## src/rtl/cpu_types_pkg.sv

```systemverilog
// Shared CPU types: data word and memory-controller state encoding.
// Imported by the cache/memory side of the core.
package cpu_types_pkg;

  typedef logic [31:0] word_t;

  typedef enum logic [1:0] {
    IDLE,
    IACC,
    DRD,
    DWR
  } memctrl_state_t;

endpackage

```

## src/rtl/cache_mem_ctrl.sv

```systemverilog
// Arbitrates icache fills and dcache reads/writes onto one single-port RAM.
// Ports: CLK/RST, icache (iREN,iaddr,iwait,iload), dcache (dREN,dWEN,daddr,
//   dstore,dwait,dload), RAM (ramaddr,ramstore,ramREN,ramWEN,ramload,ramready).
module cache_mem_ctrl
  import cpu_types_pkg::*;
#(
  parameter int STARVE_MAX = 8,
  parameter int CNT_W      = 4
) (
  input  logic  CLK,
  input  logic  RST,
  input  logic  iREN,
  input  word_t iaddr,
  output logic  iwait,
  output word_t iload,
  input  logic  dREN,
  input  logic  dWEN,
  input  word_t daddr,
  input  word_t dstore,
  output logic  dwait,
  output word_t dload,
  output word_t ramaddr,
  output word_t ramstore,
  output logic  ramREN,
  output logic  ramWEN,
  input  word_t ramload,
  input  logic  ramready
);

  localparam logic [CNT_W-1:0] SMAX = CNT_W'(STARVE_MAX);

  memctrl_state_t   state;
  logic [CNT_W-1:0] starve_cnt;

  logic dreq;
  logic starved;
  logic gnt_d;

  // Data normally wins; a pending fetch that has watched SMAX data
  // grants in a row takes the next slot instead.
  always_comb begin
    dreq    = dREN | dWEN;
    starved = iREN && (starve_cnt == SMAX);
    gnt_d   = dreq && !starved;
  end

  assign iload = ramload;
  assign dload = ramload;

  assign iwait = !((state == IACC) && ramready);
  assign dwait = !(((state == DRD) || (state == DWR)) && ramready);

  always_ff @(posedge CLK or posedge RST) begin
    if (RST) begin
      state      <= IDLE;
      starve_cnt <= '0;
      ramaddr    <= '0;
      ramstore   <= '0;
      ramREN     <= 1'b0;
      ramWEN     <= 1'b0;
    end else begin
      unique case (state)
        IDLE: begin
          if (gnt_d) begin
            ramaddr <= daddr;
            // Write wins when both dREN and dWEN are up.
            if (dWEN) begin
              ramstore <= dstore;
              state    <= DWR;
              ramWEN   <= 1'b1;
            end else begin
              state  <= DRD;
              ramREN <= 1'b1;
            end
            if (!iREN)
              starve_cnt <= '0;
            else if (starve_cnt != SMAX)
              starve_cnt <= starve_cnt + 1'b1;
          end else if (iREN) begin
            ramaddr    <= iaddr;
            state      <= IACC;
            ramREN     <= 1'b1;
            starve_cnt <= '0;
          end else begin
            starve_cnt <= '0;
          end
        end
        IACC: begin
          // Requester dropping iREN abandons the fill silently.
          if (ramready || !iREN) begin
            state  <= IDLE;
            ramREN <= 1'b0;
          end
        end
        DRD: begin
          if (ramready || !dREN) begin
            state  <= IDLE;
            ramREN <= 1'b0;
          end
        end
        DWR: begin
          // Writes always run to completion.
          if (ramready) begin
            state  <= IDLE;
            ramWEN <= 1'b0;
          end
        end
        default: begin
          state  <= IDLE;
          ramREN <= 1'b0;
          ramWEN <= 1'b0;
        end
      endcase
    end
  end

endmodule

```

## config.mk

```make
export PLATFORM = ihp-sg13g2
export DESIGN_NAME = cache_mem_ctrl
export DESIGN_NICKNAME = d
export VERILOG_FILES = /design/src/rtl/cpu_types_pkg.sv /design/src/rtl/cache_mem_ctrl.sv
export SDC_FILE = /design/constraint.sdc
export NUM_CORES = 1
export LEC_CHECK = 0
export BUFFER_PORTS_ARGS = -buffer_cell sg13g2_buf_4
export CORE_MARGIN = 20
export CORE_UTILIZATION = 45
export CTS_CLUSTER_DIAMETER = 100
export DETAILED_ROUTE_END_ITERATION = 7
export PLACE_DENSITY = 0.82
export SYNTH_ARGS = -nofsm -noshare
export SYNTH_HDL_FRONTEND = slang
export SYNTH_SLANG_ARGS = --single-unit
```

## constraint.sdc

```tcl
create_clock -name CLK -period 2.2 [get_ports CLK]
set_clock_uncertainty 0.05 [all_clocks]
set_input_delay 0.11 -clock CLK [delete_from_list [all_inputs] [get_ports CLK]]
set_output_delay 0.11 -clock CLK [all_outputs]
set_load 0.05 [all_outputs]
```

# Word level (Yosys, flattened, before mapping)
# Index checks and enable logic that the tools add are counted.
word_totals:
  register_bits: 72
  out_inout_bits: 132
  inputBits: 134
op_classes:
  muxes: 22
  addsub: 1
  n_reduce_logical: 22
  n_bitwise: 1
  n_eq_ne: 13
op_table:
  columns: ["cell", "n"]
  rows:
  - ["$mux W32", 2]
  - ["$mux W4", 3]
  - ["$mux W2", 5]
  - ["$mux W1", 9]
  - ["$pmux W2 S4", 1]
  - ["$reduce_and A4 Y1", 2]
  - ["$ne A2 B2 Y1 const B", 3]
  - ["$ne A3 B3 Y1 const B", 2]
  - ["$logic_not A1 Y1", 5]
  - ["$reduce_and A5 Y1", 1]
  - ["$add A4 B1 Y4 const B", 1]
  - ["$eq A2 B2 Y1 const B", 2]
  - ["$eq A4 B4 Y1 const B", 1]
  - ["$logic_and A1 B1 Y1", 4]
  - ["$ne A2 B1 Y1 const B", 2]
  - ["$ne A4 B4 Y1 const B", 1]
  - ["$reduce_and A2 Y1", 2]
  - ["$reduce_bool A2 Y1", 2]
  - ["$logic_or A1 B1 Y1", 3]
  - ["$ne A3 B2 Y1 const B", 1]
  - ["$pmux W1 S3", 1]
  - ["$reduce_and A3 Y1", 1]
  - ["$reduce_bool A3 Y1", 1]
  - ["$eq A2 B1 Y1 const B", 1]
  - ["3 further kinds", 3]

# Depth between registers and ports, before layout
# Gate-level depths: netlist of run 1.
depth:
  word_depth: 6
  depth_mapped: 7
  ltp_nobuf: 4

# Least setup slack after synthesis of run 1
# OpenSTA, ideal clock, no wires.
synth_timing:
  path_type: "register to register"
  from: "reg starve_cnt[0]"
  to: "reg ramstore[0]"
  path_stages_with_launch: 8
  slack_ps: 1144
  required_time_ps: 2027
  setup_ps: 123
  t_arrival_ps: 883
  n_path_buf: 3
  period_less_slack_ps: 1056
  cell_sequence: "dfrbpq_1 > nor2_1 > nand3_1 > buf_8 > nand3_1 > buf_8 > buf_16 > mux2_1"
synth_between:
  elab_chain_cells: 5
synth_lines:
  columns: ["element", "line", "rtl"]
  rows:
  - ["start: declaration", "cache_mem_ctrl.sv:33", "logic [CNT_W-1:0] starve_cnt;"]
  - ["start signal: assignment", "cache_mem_ctrl.sv:78", "starve_cnt <= starve_cnt + 1'b1;"]
  - ["$eq A4 B4 Y1", "cache_mem_ctrl.sv:43", "starved = iREN && (starve_cnt == SMAX);"]
  - ["$logic_and A1 B1 Y1", "cache_mem_ctrl.sv:43", null]
  - ["$logic_not A1 Y1", "cache_mem_ctrl.sv:44", "gnt_d = dreq && !starved;"]
  - ["$logic_and A1 B1 Y1", "cache_mem_ctrl.sv:44", null]
  - ["$reduce_and A3 Y1 (no source line)", null, null]
  - ["end signal: assignment", "cache_mem_ctrl.sv:68", "ramstore <= dstore;"]
  - ["end: declaration", "cache_mem_ctrl.sv:23", "output word_t ramstore,"]
# No other way between the ends.
# A chain may end at the register's enable or synchronous reset.

# Worst setup path after layout of run 1
layout_timing:
  from: "in iREN"
  to: "reg ramaddr[23]"
layout_between:
  elab_chain_cells: 5
  elab_cells_between_ends: 6
  cone_classes: "mux (1); reduce/logical (5)"
layout_lines:
  columns: ["element", "line", "rtl"]
  rows:
  - ["start: declaration", "cache_mem_ctrl.sv:12", "input logic iREN,"]
  - ["$logic_and A1 B1 Y1", "cache_mem_ctrl.sv:43", null]
  - ["$logic_not A1 Y1", "cache_mem_ctrl.sv:44", null]
  - ["$logic_and A1 B1 Y1", "cache_mem_ctrl.sv:44", null]
  - ["$reduce_bool A2 Y1 (no source line)", null, null]
  - ["$reduce_and A2 Y1 (no source line)", null, null]
  - ["end signal: assignment", "cache_mem_ctrl.sv:65", "ramaddr <= daddr;"]
  - ["end signal: assignment", "cache_mem_ctrl.sv:80", "ramaddr <= iaddr;"]
  - ["end: declaration", "cache_mem_ctrl.sv:22", "output word_t ramaddr,"]
# Several ways; a longest one is shown, not always the timed one.

==> out/qor.txt, run 1 <==
CRITICAL PATH
----------------------------------------------------------------------------------------
Crit-path max cell delay                                                         0.39 ns
Kind of end point of the critical path                                         flip-flop
Worst setup path class                                                         in -> reg
Arrival time worst endpoint                                                      2.10 ns
Slowest library cell on the worst path                                      sg13g2_dlygate4sd3_1
CP startpoint kind                                                            input port
CP Cell Sequence                                                            dlygate4sd3_1 -> buf_4 -> nor2b_2 -> nand3_1 -> buf_1 -> buf_1 -> buf_1 -> a21oi_1 -> a22oi_1 -> dlygate4sd3_1
Maximum net fanout on the critical path                                                8
Required @ worst endpoint                                                        2.37 ns
CP most frequent cell                                                       sg13g2_buf_1

CLOCK TREE
----------------------------------------------------------------------------------------
Buffer depth of the longest clock path                                                 2
Post-CTS setup-driven buffer insertion count                                           0
Level count of the clock H-tree                                                        4
Clock latency of the later-clocked register in the worst-skew pair               0.33 ns
Library cell used as clock root buffer                                      sg13g2_buf_4
Sink Count                                                                            72
Clock transition at the registers of the reported paths                          0.03 ns
CTS tree                                                                           built
Total CTS buffers                                                                     17

DIE
----------------------------------------------------------------------------------------
Chip width                                                                      163.7 um
Well-Tap Cells                                                                         0
CORE AREA                                                                   0.01492 mm^2
Initial core utilization                                                          0.4617
Area of the die                                                             0.02681 mm^2
Boundary pin count                                                                   266
Die Y                                                                           163.7 um
Cell row count                                                                        32

POWER AND IR DROP
----------------------------------------------------------------------------------------
Largest vdd supply drop                                                       0.009940 V
Sequential share of power                                                          0.427
Reported net switching power                                                  0.002334 W
Portion of total power attributed to combinational logic                           0.437
Power density relative to cell area                                         645.1 mW/mm^2
Pint                                                                          0.004465 W
Proportion of power drawn by the clock network                                     0.136
Tot Pwr                                                                       0.006799 W
Sw Ratio                                                                          0.3433
Lkg Pwr                                                                         393.3 nW

ROUTE
----------------------------------------------------------------------------------------
Drt first-iter violations                                                            232
Antenna-violating nets left                                                            0
Drc violations                                                                         0
Vias per cell                                                                      5.758
Final wirelength                                                                19.11 mm
Average wire per cell in the routed design                                      29.86 um
Number of vias after detailed routing                                              3,685
Number of search-and-repair iterations in the first detailed-routing pass              4

STATUS
----------------------------------------------------------------------------------------
Status                                                                      finished, violations left
Failing checks                                                              fanout limit

GLOBAL ROUTE
----------------------------------------------------------------------------------------
Wire length of the first global-routing pass                                    28.30 mm
Remaining Overflow, GRT                                                                0
Via count of the first global-routing pass                                         3,828
Initial antenna violation count                                                        0
Maximum number of pins on one net before global-route repair                          17
Gr usage total                                                                   0.09583

STA
----------------------------------------------------------------------------------------
Final cycle utilization of the critical path                                      0.8784
Total negative setup slack                                                          0 ns
Pins over their fanout limit                                                           1
Final setup violation count                                                            0
Actual transition at the worst max-transition pin                              0.4245 ns
Relative max-transition margin                                                    0.8307
Time the final worst path needs with I/O delays and setup                       1.932 ns
Hold Fails Final Rpt                                                                   0
Maximum clock rate                                                             517.5 MHz
Setup repair after global routing missed its margin                                   no
Count of pins over their slew limit                                                    0

FINAL LAYOUT
----------------------------------------------------------------------------------------
Antenna cell count                                                                     0
Area overhead of the layout relative to synthesis                                 52.99%
Finished layout cell area                                                   0.01054 mm^2
Fraction of layout instances using a drive strength above 1                       0.3016
Number of nets in the finished design                                                768

YOSYS
----------------------------------------------------------------------------------------
Number of instances in the synthesized netlist                                       406
Top cell types by occurrence after synthesis                                74 x sg13g2_buf_1, 72 x sg13g2_dfrbpq_1, 46 x sg13g2_o21ai_1, 38 x sg13g2_inv_1, 36 x sg13g2_a21oi_1
Cell taking the most area after synthesis                                   sg13g2_dfrbpq_1
Post-synthesis cell area                                                    0.006889 mm^2
Sequential area share after synthesis                                             0.5121
Library cell with the highest instance count after synthesis                sg13g2_buf_1
Most instantiated flip-flop cell in the synthesis netlist                   sg13g2_dfrbpq_1
Cell types with the largest area share after synthesis                      sg13g2_dfrbpq_1 51%, sg13g2_mux2_1 8.4%, sg13g2_buf_1 7.8%
Post-synthesis cell type count                                                        23
Yosys synthesis warning count                                                          1
Post-Synthesis Net Count                                                             540
Number of register bits inferred by synthesis                                         72
Yosys top cell area share                                                         0.5121
Average cell area after synthesis                                             16.97 um^2

HOLD PATH
----------------------------------------------------------------------------------------
Class of the tightest hold or removal check                                    in -> reg

PLACED DESIGN
----------------------------------------------------------------------------------------
Port Buffers                                                                         169
DP HPWL                                                                         13.80 mm
Gp weighted congestion                                                            0.5214
Placed cell area                                                            0.008814 mm^2

FLOW RUN
----------------------------------------------------------------------------------------
Number of max-capacitance violations reported                                          0

-- power by group through the flow --
stage / clock (W) / sequential (W) / combinational (W)
2_1_floorplan: 0 / 0.00380 / 0.00101
3_3_place_gp: 0 / 0.00289 / 0.00269
3_5_place_dp: 0 / 0.00291 / 0.00273
4_1_cts: 0.000933 / 0.00289 / 0.00294
5_1_grt: 0.000985 / 0.00296 / 0.00312
6_report: 0.000924 / 0.00291 / 0.00297
-- routing by layer --
layer / part of all wire / GRT usage / wire length [um] / vias up
Metal5: 0 / 0 / 0 / -
Metal4: 0.027 / 0.003098 / 517 / 0
Metal3: 0.39 / 0.1264 / 7424 / 114
Metal2: 0.58 / 0.2721 / 11170 / 1734
Metal1: - / - / - / 1837
-- critical path, delay by kind of cell --
kind	cells	cell delay (ns)
AND/OR/NAND/NOR	2	0.39
AO/OA/AOI/OAI	2	0.19
buffers and inverters	6	1.41
-- path summary, 6_finish.rpt --
path | start | endpoint | slack (ns) | cells after the start
worst max-delay path | iREN | ramaddr[23] | 0.27 | 10
worst min-delay path | daddr[13] | ramaddr[13] | 0.01 | 4
worst max register to register | starve_cnt[1] | ramaddr[23] | 0.28 | 8
worst min register to register | ramaddr[12] | ramaddr[12] | 0.25 | 2
max in group asynchronous | RST | ramaddr[3] | 1.48 | 4
min in group asynchronous | RST | ramaddr[26] | 0.06 | 2
-- layout make-up --
cell class	count	area, um^2
fillers	624	4382
repair buffers	299	4137
flip-flops and latches	72	3527
multi-input cells	206	2234
clock buffers	17	391.9
inverters	38	206.8
clock inverters	8	43.55
-- what timing repair did --
action	CTS	global route
hold buffers	77	2
resized for setup	0	0
hold endpoints to repair	68	2
-- logic make-up after synthesis --
logic type / Yosys count / synth area share
DFF: 72 / 0.5121
AOI/OAI and AO/OA: 117 / 0.1637
buffers and inverters: 128 / 0.1638
muxes: 32 / 0.08429
and+or+nand+nor: 57 / 0.07613
-- state kept, by name, indices dropped and copies added, names as in the netlist --
name        count
ramstore       32
state           2
starve_cnt      4
ramREN          1
ramaddr        32
ramWEN          1
-- per-stage QoR --
step	cells	utilization	hold slack [ns]	worst slack, ns
CTS	638	0.7042	0.0004340	0.3570
finish	640	0.7063	0.01405	0.2675
floorplan	406	-	0.1649	0.5777
global placement	536	0.5907	0.1703	0.7325
detailed placement	536	0.5907	0.1703	0.6695
global route	640	0.7063	0.0009436	0.1643
-- cells in the final DEF, fill, tap and decap left out, drive strengths merged --
master / n
buf: 237
dlygate4sd3: 79
dfrbpq: 72
o21ai: 46
inv: 46
a21oi: 36
a22oi: 33
mux2: 32
and2: 32
nand3: 6
nand2: 4
nor2: 4
and3: 2
nand2b: 2
or2: 2
nor4: 2
a21o: 2
nor2b: 2
nand3b: 1
(Power assumes the default switching activity.)
==> run 2: changes to the inputs <==
- RECOVER_POWER: default -> 100
==> out/qor.txt, run 2 (synthesis results as in run 1) <==
STA
----------------------------------------------------------------------------------------
Setup repair after global routing missed its margin                                   no   unchanged
Relative max-transition margin                                                    0.8313   was 0.8307
Actual transition at the worst max-transition pin                              0.4231 ns   was 0.4245 ns
Pins over their fanout limit                                                           1   unchanged
Time the final worst path needs with I/O delays and setup                       1.919 ns   was 1.932 ns
Count of pins over their slew limit                                                    0   unchanged
Maximum clock rate                                                             521.1 MHz   was 517.5 MHz
Final setup violation count                                                            0   unchanged
Total negative setup slack                                                          0 ns   unchanged
Hold Fails Final Rpt                                                                   0   unchanged
Final cycle utilization of the critical path                                      0.8722   was 0.8784

CRITICAL PATH
----------------------------------------------------------------------------------------
CP startpoint kind                                                            input port   unchanged
Slowest library cell on the worst path                                      sg13g2_dlygate4sd3_1   unchanged
CP most frequent cell                                                       sg13g2_buf_1   unchanged
Arrival time worst endpoint                                                      2.09 ns   was 2.10 ns
Crit-path max cell delay                                                         0.39 ns   about the same
Maximum net fanout on the critical path                                                8   unchanged
Kind of end point of the critical path                                         flip-flop   unchanged
Worst setup path class                                                         in -> reg   unchanged
Required @ worst endpoint                                                        2.37 ns   about the same
CP Cell Sequence                                                            dlygate4sd3_1 -> buf_4 -> nor2b_2 -> nand3_1 -> buf_1 -> buf_1 -> buf_1 -> a21oi_1 -> a22oi_1 -> dlygate4sd3_1   unchanged

ROUTE
----------------------------------------------------------------------------------------
Drt first-iter violations                                                            243   was 232
Drc violations                                                                         0   unchanged
Antenna-violating nets left                                                            0   unchanged
Number of search-and-repair iterations in the first detailed-routing pass              4   unchanged
Final wirelength                                                                19.14 mm   was 19.11 mm
Average wire per cell in the routed design                                      29.91 um   was 29.86 um
Vias per cell                                                                      5.805   was 5.758
Number of vias after detailed routing                                              3,715   was 3,685

POWER AND IR DROP
----------------------------------------------------------------------------------------
Portion of total power attributed to combinational logic                           0.405   was 0.437
Sw Ratio                                                                          0.3602   was 0.3433
Proportion of power drawn by the clock network                                     0.145   was 0.136
Sequential share of power                                                          0.450   was 0.427
Power density relative to cell area                                         635.5 mW/mm^2   was 645.1 mW/mm^2
Reported net switching power                                                  0.002296 W   was 0.002334 W
Lkg Pwr                                                                         406.8 nW   was 393.3 nW
Largest vdd supply drop                                                       0.007403 V   was 0.009940 V
Pint                                                                          0.004079 W   was 0.004465 W

CLOCK TREE
----------------------------------------------------------------------------------------
Buffer depth of the longest clock path                                                 2   unchanged
Clock latency of the later-clocked register in the worst-skew pair               0.33 ns   about the same
Sink Count                                                                            72   unchanged
Total CTS buffers                                                                     17   unchanged
Clock transition at the registers of the reported paths                          0.03 ns   about the same
CTS tree                                                                           built   unchanged
Level count of the clock H-tree                                                        4   unchanged
Library cell used as clock root buffer                                      sg13g2_buf_4   unchanged

GLOBAL ROUTE
----------------------------------------------------------------------------------------
Initial antenna violation count                                                        0   unchanged
Gr usage total                                                                   0.09583   unchanged
Via count of the first global-routing pass                                         3,828   unchanged
Maximum number of pins on one net before global-route repair                          17   unchanged
Wire length of the first global-routing pass                                    28.30 mm   unchanged
Remaining Overflow, GRT                                                                0   unchanged

FINAL LAYOUT
----------------------------------------------------------------------------------------
Fraction of layout instances using a drive strength above 1                       0.1875   was 0.3016
Antenna cell count                                                                     0   unchanged
Highest-count cells in the layout ignoring fill and taps                    118 x sg13g2_buf_1, 100 x sg13g2_buf_4, 79 x sg13g2_dlygate4sd3_1, 72 x sg13g2_dfrbpq_1   was 170 x sg13g2_buf_4, 79 x sg13g2_dlygate4sd3_1, 72 x sg13g2_dfrbpq_1
Area overhead of the layout relative to synthesis                                 45.64%   was 52.99%
Share of the core filled with cells                                               0.6724   was 0.7063
Number of nets in the finished design                                                768   unchanged
Largest registers                                                           ramaddr (32), ramstore (32), starve_cnt (4)   unchanged
Most frequent standard cell in the layout excluding fill and tap cells      sg13g2_buf_1   was sg13g2_buf_4
Finished layout cell area                                                   0.01003 mm^2   was 0.01054 mm^2

DIE
----------------------------------------------------------------------------------------
Chip width                                                                      163.7 um   unchanged
Die Y                                                                           163.7 um   unchanged
Initial core utilization                                                          0.4617   unchanged
Boundary pin count                                                                   266   unchanged
Well-Tap Cells                                                                         0   unchanged
Area of the die                                                             0.02681 mm^2   unchanged
Cell row count                                                                        32   unchanged
CORE AREA                                                                   0.01492 mm^2   unchanged

PLACED DESIGN
----------------------------------------------------------------------------------------
Port Buffers                                                                         169   unchanged
Gp weighted congestion                                                            0.5214   unchanged
DP HPWL                                                                         13.80 mm   unchanged
Placed cell area                                                            0.008814 mm^2   unchanged

HOLD PATH
----------------------------------------------------------------------------------------
Class of the tightest hold or removal check                                    in -> reg   unchanged

STATUS
----------------------------------------------------------------------------------------
Status                                                                      finished, violations left   unchanged
Failing checks                                                              fanout limit   unchanged

FLOW RUN
----------------------------------------------------------------------------------------
Number of max-capacitance violations reported                                          0   unchanged

[run 2: cell types whose count changed in the layout (fill, tap and decap cells not counted)]
cell / before / now
sg13g2_buf_1: 46 / 118
sg13g2_buf_2: 4 / 1
sg13g2_buf_4: 170 / 100
sg13g2_dlygate4sd2_1: 0 / 1
[run 2: layer usage]
metal / share of wire / wire length (um) / track usage
Metal4: 0.027 / 513 / 0.003098
Metal2: 0.59 / 11240 / 0.2721
Metal5: 0 / 0 / 0
Metal3: 0.39 / 7388 / 0.1264
[run 2: critical path: cells and delay by family]
kind,cells,cell delay (ns)
buf+inv,6,1.41
simple gates,2,0.38
compound gates,2,0.19
[run 2: final timing paths]
check	startpoint	end	slack, ns	cells past startpoint
hold reg to reg	ramaddr[12]	ramaddr[12]	0.25	2
max in group asynchronous	RST	starve_cnt[3]	1.30	4
setup reg to reg	starve_cnt[1]	ramaddr[23]	0.29	8
hold / removal	daddr[21]	ramaddr[21]	0.01	4
setup / recovery	iREN	ramaddr[23]	0.28	10
min in group asynchronous	RST	ramaddr[26]	0.19	2
[run 2: timing repair]
action                     in CTS  in global routing
setup endpoints to repair       0                  0
resized for setup               0                  0
setup buffers                   0                  0
hold endpoints to repair       68                  2
hold buffers                   77                  2
[run 2: metrics by stage]
| stage | total power, W | hold WS (ns) | setup slack, ns | instances |
|---|---|---|---|---|
| floorplan | 0.004806 | 0.1649 | 0.5777 | 406 |
| global placement | 0.005573 | 0.1703 | 0.7325 | 536 |
| detailed placement | 0.005646 | 0.1703 | 0.6695 | 536 |
| CTS | 0.006766 | 0.0004340 | 0.3570 | 638 |
| global route | 0.006646 | 0.0009436 | 0.1643 | 640 |
| finish | 0.006376 | 0.01368 | 0.2811 | 640 |
[run 2: layout make-up]
cell class | instances | area [um^2]
clock buffers | 17 | 391.9
fillers | 682 | 4888
inverters | 38 | 206.8
repair buffers | 299 | 3631
flip-flops and latches | 72 | 3527
multi-input cells | 206 | 2234
clock inverters | 8 | 43.55
[run 2: power by group through the flow]
| stage | Clock (W) | Sequential (W) | Combinational [W] |
|---|---|---|---|
| floorplan | 0 | 0.00380 | 0.00101 |
| global placement | 0 | 0.00289 | 0.00269 |
| detailed placement | 0 | 0.00291 | 0.00273 |
| CTS | 0.000933 | 0.00289 | 0.00294 |
| global route | 0.000985 | 0.00292 | 0.00274 |
| finish | 0.000925 | 0.00287 | 0.00258 |
==> run 3: changes to the inputs <==
- SETUP_SLACK_MARGIN: default -> 0.4
==> out/qor.txt, run 3 (synthesis results as in run 1) <==
PLACED DESIGN
----------------------------------------------------------------------------------------
Port Buffers                                                                         169   unchanged
DP HPWL                                                                         13.80 mm   unchanged
Placed cell area                                                            0.008814 mm^2   unchanged
Gp weighted congestion                                                            0.5214   unchanged
Placed insts                                                                         536   unchanged

DIE
----------------------------------------------------------------------------------------
CORE AREA                                                                   0.01492 mm^2   unchanged
Boundary pin count                                                                   266   unchanged
Initial core utilization                                                          0.4617   unchanged
Cell row count                                                                        32   unchanged
Chip width                                                                      163.7 um   unchanged
Well-Tap Cells                                                                         0   unchanged
Area of the die                                                             0.02681 mm^2   unchanged
Die Y                                                                           163.7 um   unchanged

FINAL LAYOUT
----------------------------------------------------------------------------------------
Fraction of layout instances using a drive strength above 1                       0.1839   was 0.1875
Area used by multi-input combinational logic                                0.002234 mm^2   unchanged
Number of nets in the finished design                                                775   was 768
Most frequent standard cell in the layout excluding fill and tap cells      sg13g2_buf_1   unchanged
Highest-count cells in the layout ignoring fill and taps                    125 x sg13g2_buf_1, 100 x sg13g2_buf_4, 80 x sg13g2_dlygate4sd3_1, 72 x sg13g2_dfrbpq_1   was 118 x sg13g2_buf_1, 100 x sg13g2_buf_4, 79 x sg13g2_dlygate4sd3_1, 72 x sg13g2_dfrbpq_1
Finished layout cell area                                                   0.01008 mm^2   was 0.01003 mm^2
Antenna cell count                                                                     0   unchanged
Fill cell instance count of the final layout                                         684   was 682
Post-layout instance count excluding filler cells                                    647   was 640
Area overhead of the layout relative to synthesis                                 46.27%   was 45.64%
Largest registers                                                           ramaddr (32), ramstore (32), starve_cnt (4)   unchanged
Reg area                                                                    0.003527 mm^2   unchanged

GLOBAL ROUTE
----------------------------------------------------------------------------------------
Remaining Overflow, GRT                                                                0   unchanged
Via count of the first global-routing pass                                         3,768   was 3,828
Routing layer with the top usage in global route                                  Metal2   unchanged
Metal3 Track Usage GR                                                             0.1246   was 0.1264
Metal2 GRT Util                                                                   0.2703   was 0.2721
Metal4 layer usage reported by global route                                     0.001893   was 0.003098
Wire length of the first global-routing pass                                    27.92 mm   was 28.30 mm
Initial antenna violation count                                                        0   unchanged
Gr usage total                                                                   0.09467   was 0.09583
Maximum number of pins on one net before global-route repair                          17   unchanged

POWER AND IR DROP
----------------------------------------------------------------------------------------
Power density relative to cell area                                         625.2 mW/mm^2   was 635.5 mW/mm^2
Lkg Pwr                                                                         403.3 nW   was 406.8 nW
Largest vdd supply drop                                                       0.007862 V   was 0.007403 V
Tot Pwr                                                                       0.006300 W   was 0.006376 W

STA
----------------------------------------------------------------------------------------
Setup repair after global routing missed its margin                                   no   unchanged
Final setup violation count                                                            0   unchanged
Time the final worst path needs with I/O delays and setup                       1.682 ns   was 1.919 ns
Worst hold slack                                                              0.01632 ns   was 0.01368 ns
Pins over their fanout limit                                                           1   unchanged
Relative max-transition margin                                                    0.8401   was 0.8313
Final cycle utilization of the critical path                                      0.7644   was 0.8722
Total negative setup slack                                                          0 ns   unchanged
Hold Fails Final Rpt                                                                   0   unchanged
Maximum clock rate                                                             594.6 MHz   was 521.1 MHz
Actual transition at the worst max-transition pin                              0.4010 ns   was 0.4231 ns
Count of pins over their slew limit                                                    0   unchanged

CLOCK TREE
----------------------------------------------------------------------------------------
CTS tree                                                                           built   unchanged
Total CTS buffers                                                                     17   unchanged
Clock latency of the later-clocked register in the worst-skew pair               0.33 ns   about the same
Library cell used as clock root buffer                                      sg13g2_buf_4   unchanged
Sink Count                                                                            72   unchanged
Level count of the clock H-tree                                                        4   unchanged
Clock transition at the registers of the reported paths                          0.03 ns   about the same
Buffer depth of the longest clock path                                                 2   unchanged
Number of instances resized during post-cts repair                                     0   unchanged

FLOW RUN
----------------------------------------------------------------------------------------
Number of max-capacitance violations reported                                          0   unchanged

CRITICAL PATH
----------------------------------------------------------------------------------------
Kind of end point of the critical path                                         flip-flop   unchanged
Required @ worst endpoint                                                        2.37 ns   about the same
Arrival time worst endpoint                                                      1.85 ns   was 2.09 ns
Worst setup path class                                                         in -> reg   unchanged
Maximum net fanout on the critical path                                                8   unchanged
CP startpoint kind                                                            input port   unchanged

HOLD PATH
----------------------------------------------------------------------------------------
Class of the tightest hold or removal check                                    in -> reg   unchanged

ROUTE
----------------------------------------------------------------------------------------
Number of search-and-repair iterations in the first detailed-routing pass              4   unchanged
Drt first-iter violations                                                            197   was 243
Antenna-violating nets left                                                            0   unchanged
Final wirelength                                                                19.09 mm   was 19.14 mm
Drc violations                                                                         0   unchanged
Number of vias after detailed routing                                              3,648   was 3,715
Vias per cell                                                                      5.638   was 5.805
Average wire per cell in the routed design                                      29.50 um   was 29.91 um

STATUS
----------------------------------------------------------------------------------------
Status                                                                      finished, violations left   unchanged
Failing checks                                                              fanout limit   unchanged

[run 3: cell types whose count changed in the layout (fill, tap and decap cells not counted)]
cell                  before  now
sg13g2_buf_1             118  125
sg13g2_buf_8              17   16
sg13g2_dlygate4sd3_1      79   80
[run 3: cell type report]
| cell class | instances | area share |
|---|---|---|
| inverter | 38 | 0.02053 |
| timing repair buffer | 306 | 0.3646 |
| clock buffer | 17 | 0.03889 |
| clock inverter | 8 | 0.004321 |
| multi-input combinational | 206 | 0.2216 |
| sequential | 72 | 0.3500 |
[run 3: final timing paths]
path / start / to / slack (ns) / cells after the start
setup / recovery: dREN / ramaddr[29] / 0.52 / 10
setup reg to reg: starve_cnt[1] / ramaddr[7] / 0.62 / 6
hold reg to reg: ramaddr[30] / ramaddr[30] / 0.24 / 2
hold / removal: daddr[16] / ramaddr[16] / 0.02 / 4
min in group asynchronous: RST / ramaddr[26] / 0.19 / 2
max in group asynchronous: RST / starve_cnt[3] / 1.30 / 4
[run 3: stage by stage]
step | utilization | setup WS (ns)
2_1_floorplan | - | 0.5777
3_3_place_gp | 0.5907 | 0.7325
3_5_place_dp | 0.5907 | 0.6695
4_1_cts | 0.7042 | 0.4176
5_1_grt | 0.6753 | 0.4461
6_report | 0.6753 | 0.5183
[run 3: metal layers]
layer / share of wire / vias to the layer above / wire length, um
Metal1: - / 1850 / -
Metal2: 0.59 / 1683 / 11270
Metal3: 0.38 / 115 / 7323
Metal4: 0.026 / 0 / 493
Metal5: 0 / - / 0
[run 3: timing repair]
| item | in CTS | in global routing |
|---|---|---|
| hold endpoints to repair | 68 | 3 |
| setup endpoints to repair | 0 | 3 |
| hold buffers | 77 | 3 |
| setup buffers | 0 | 6 |
[run 3: worst max-delay path, cell delays in order]
cell	delay, ns
sg13g2_dlygate4sd3_1	0.34
sg13g2_buf_1	0.13
sg13g2_or2_1	0.18
sg13g2_buf_1	0.18
sg13g2_buf_1	0.15
sg13g2_buf_1	0.14
sg13g2_and2_1	0.11
sg13g2_a21oi_1	0.06
sg13g2_a22oi_1	0.07
sg13g2_dlygate4sd3_1	0.37
[run 3: where the power goes]
group	switching, W	internal (W)
clock network	0.000365	0.000558
logic	0.00168	0.000830
registers	0.000237	0.00263
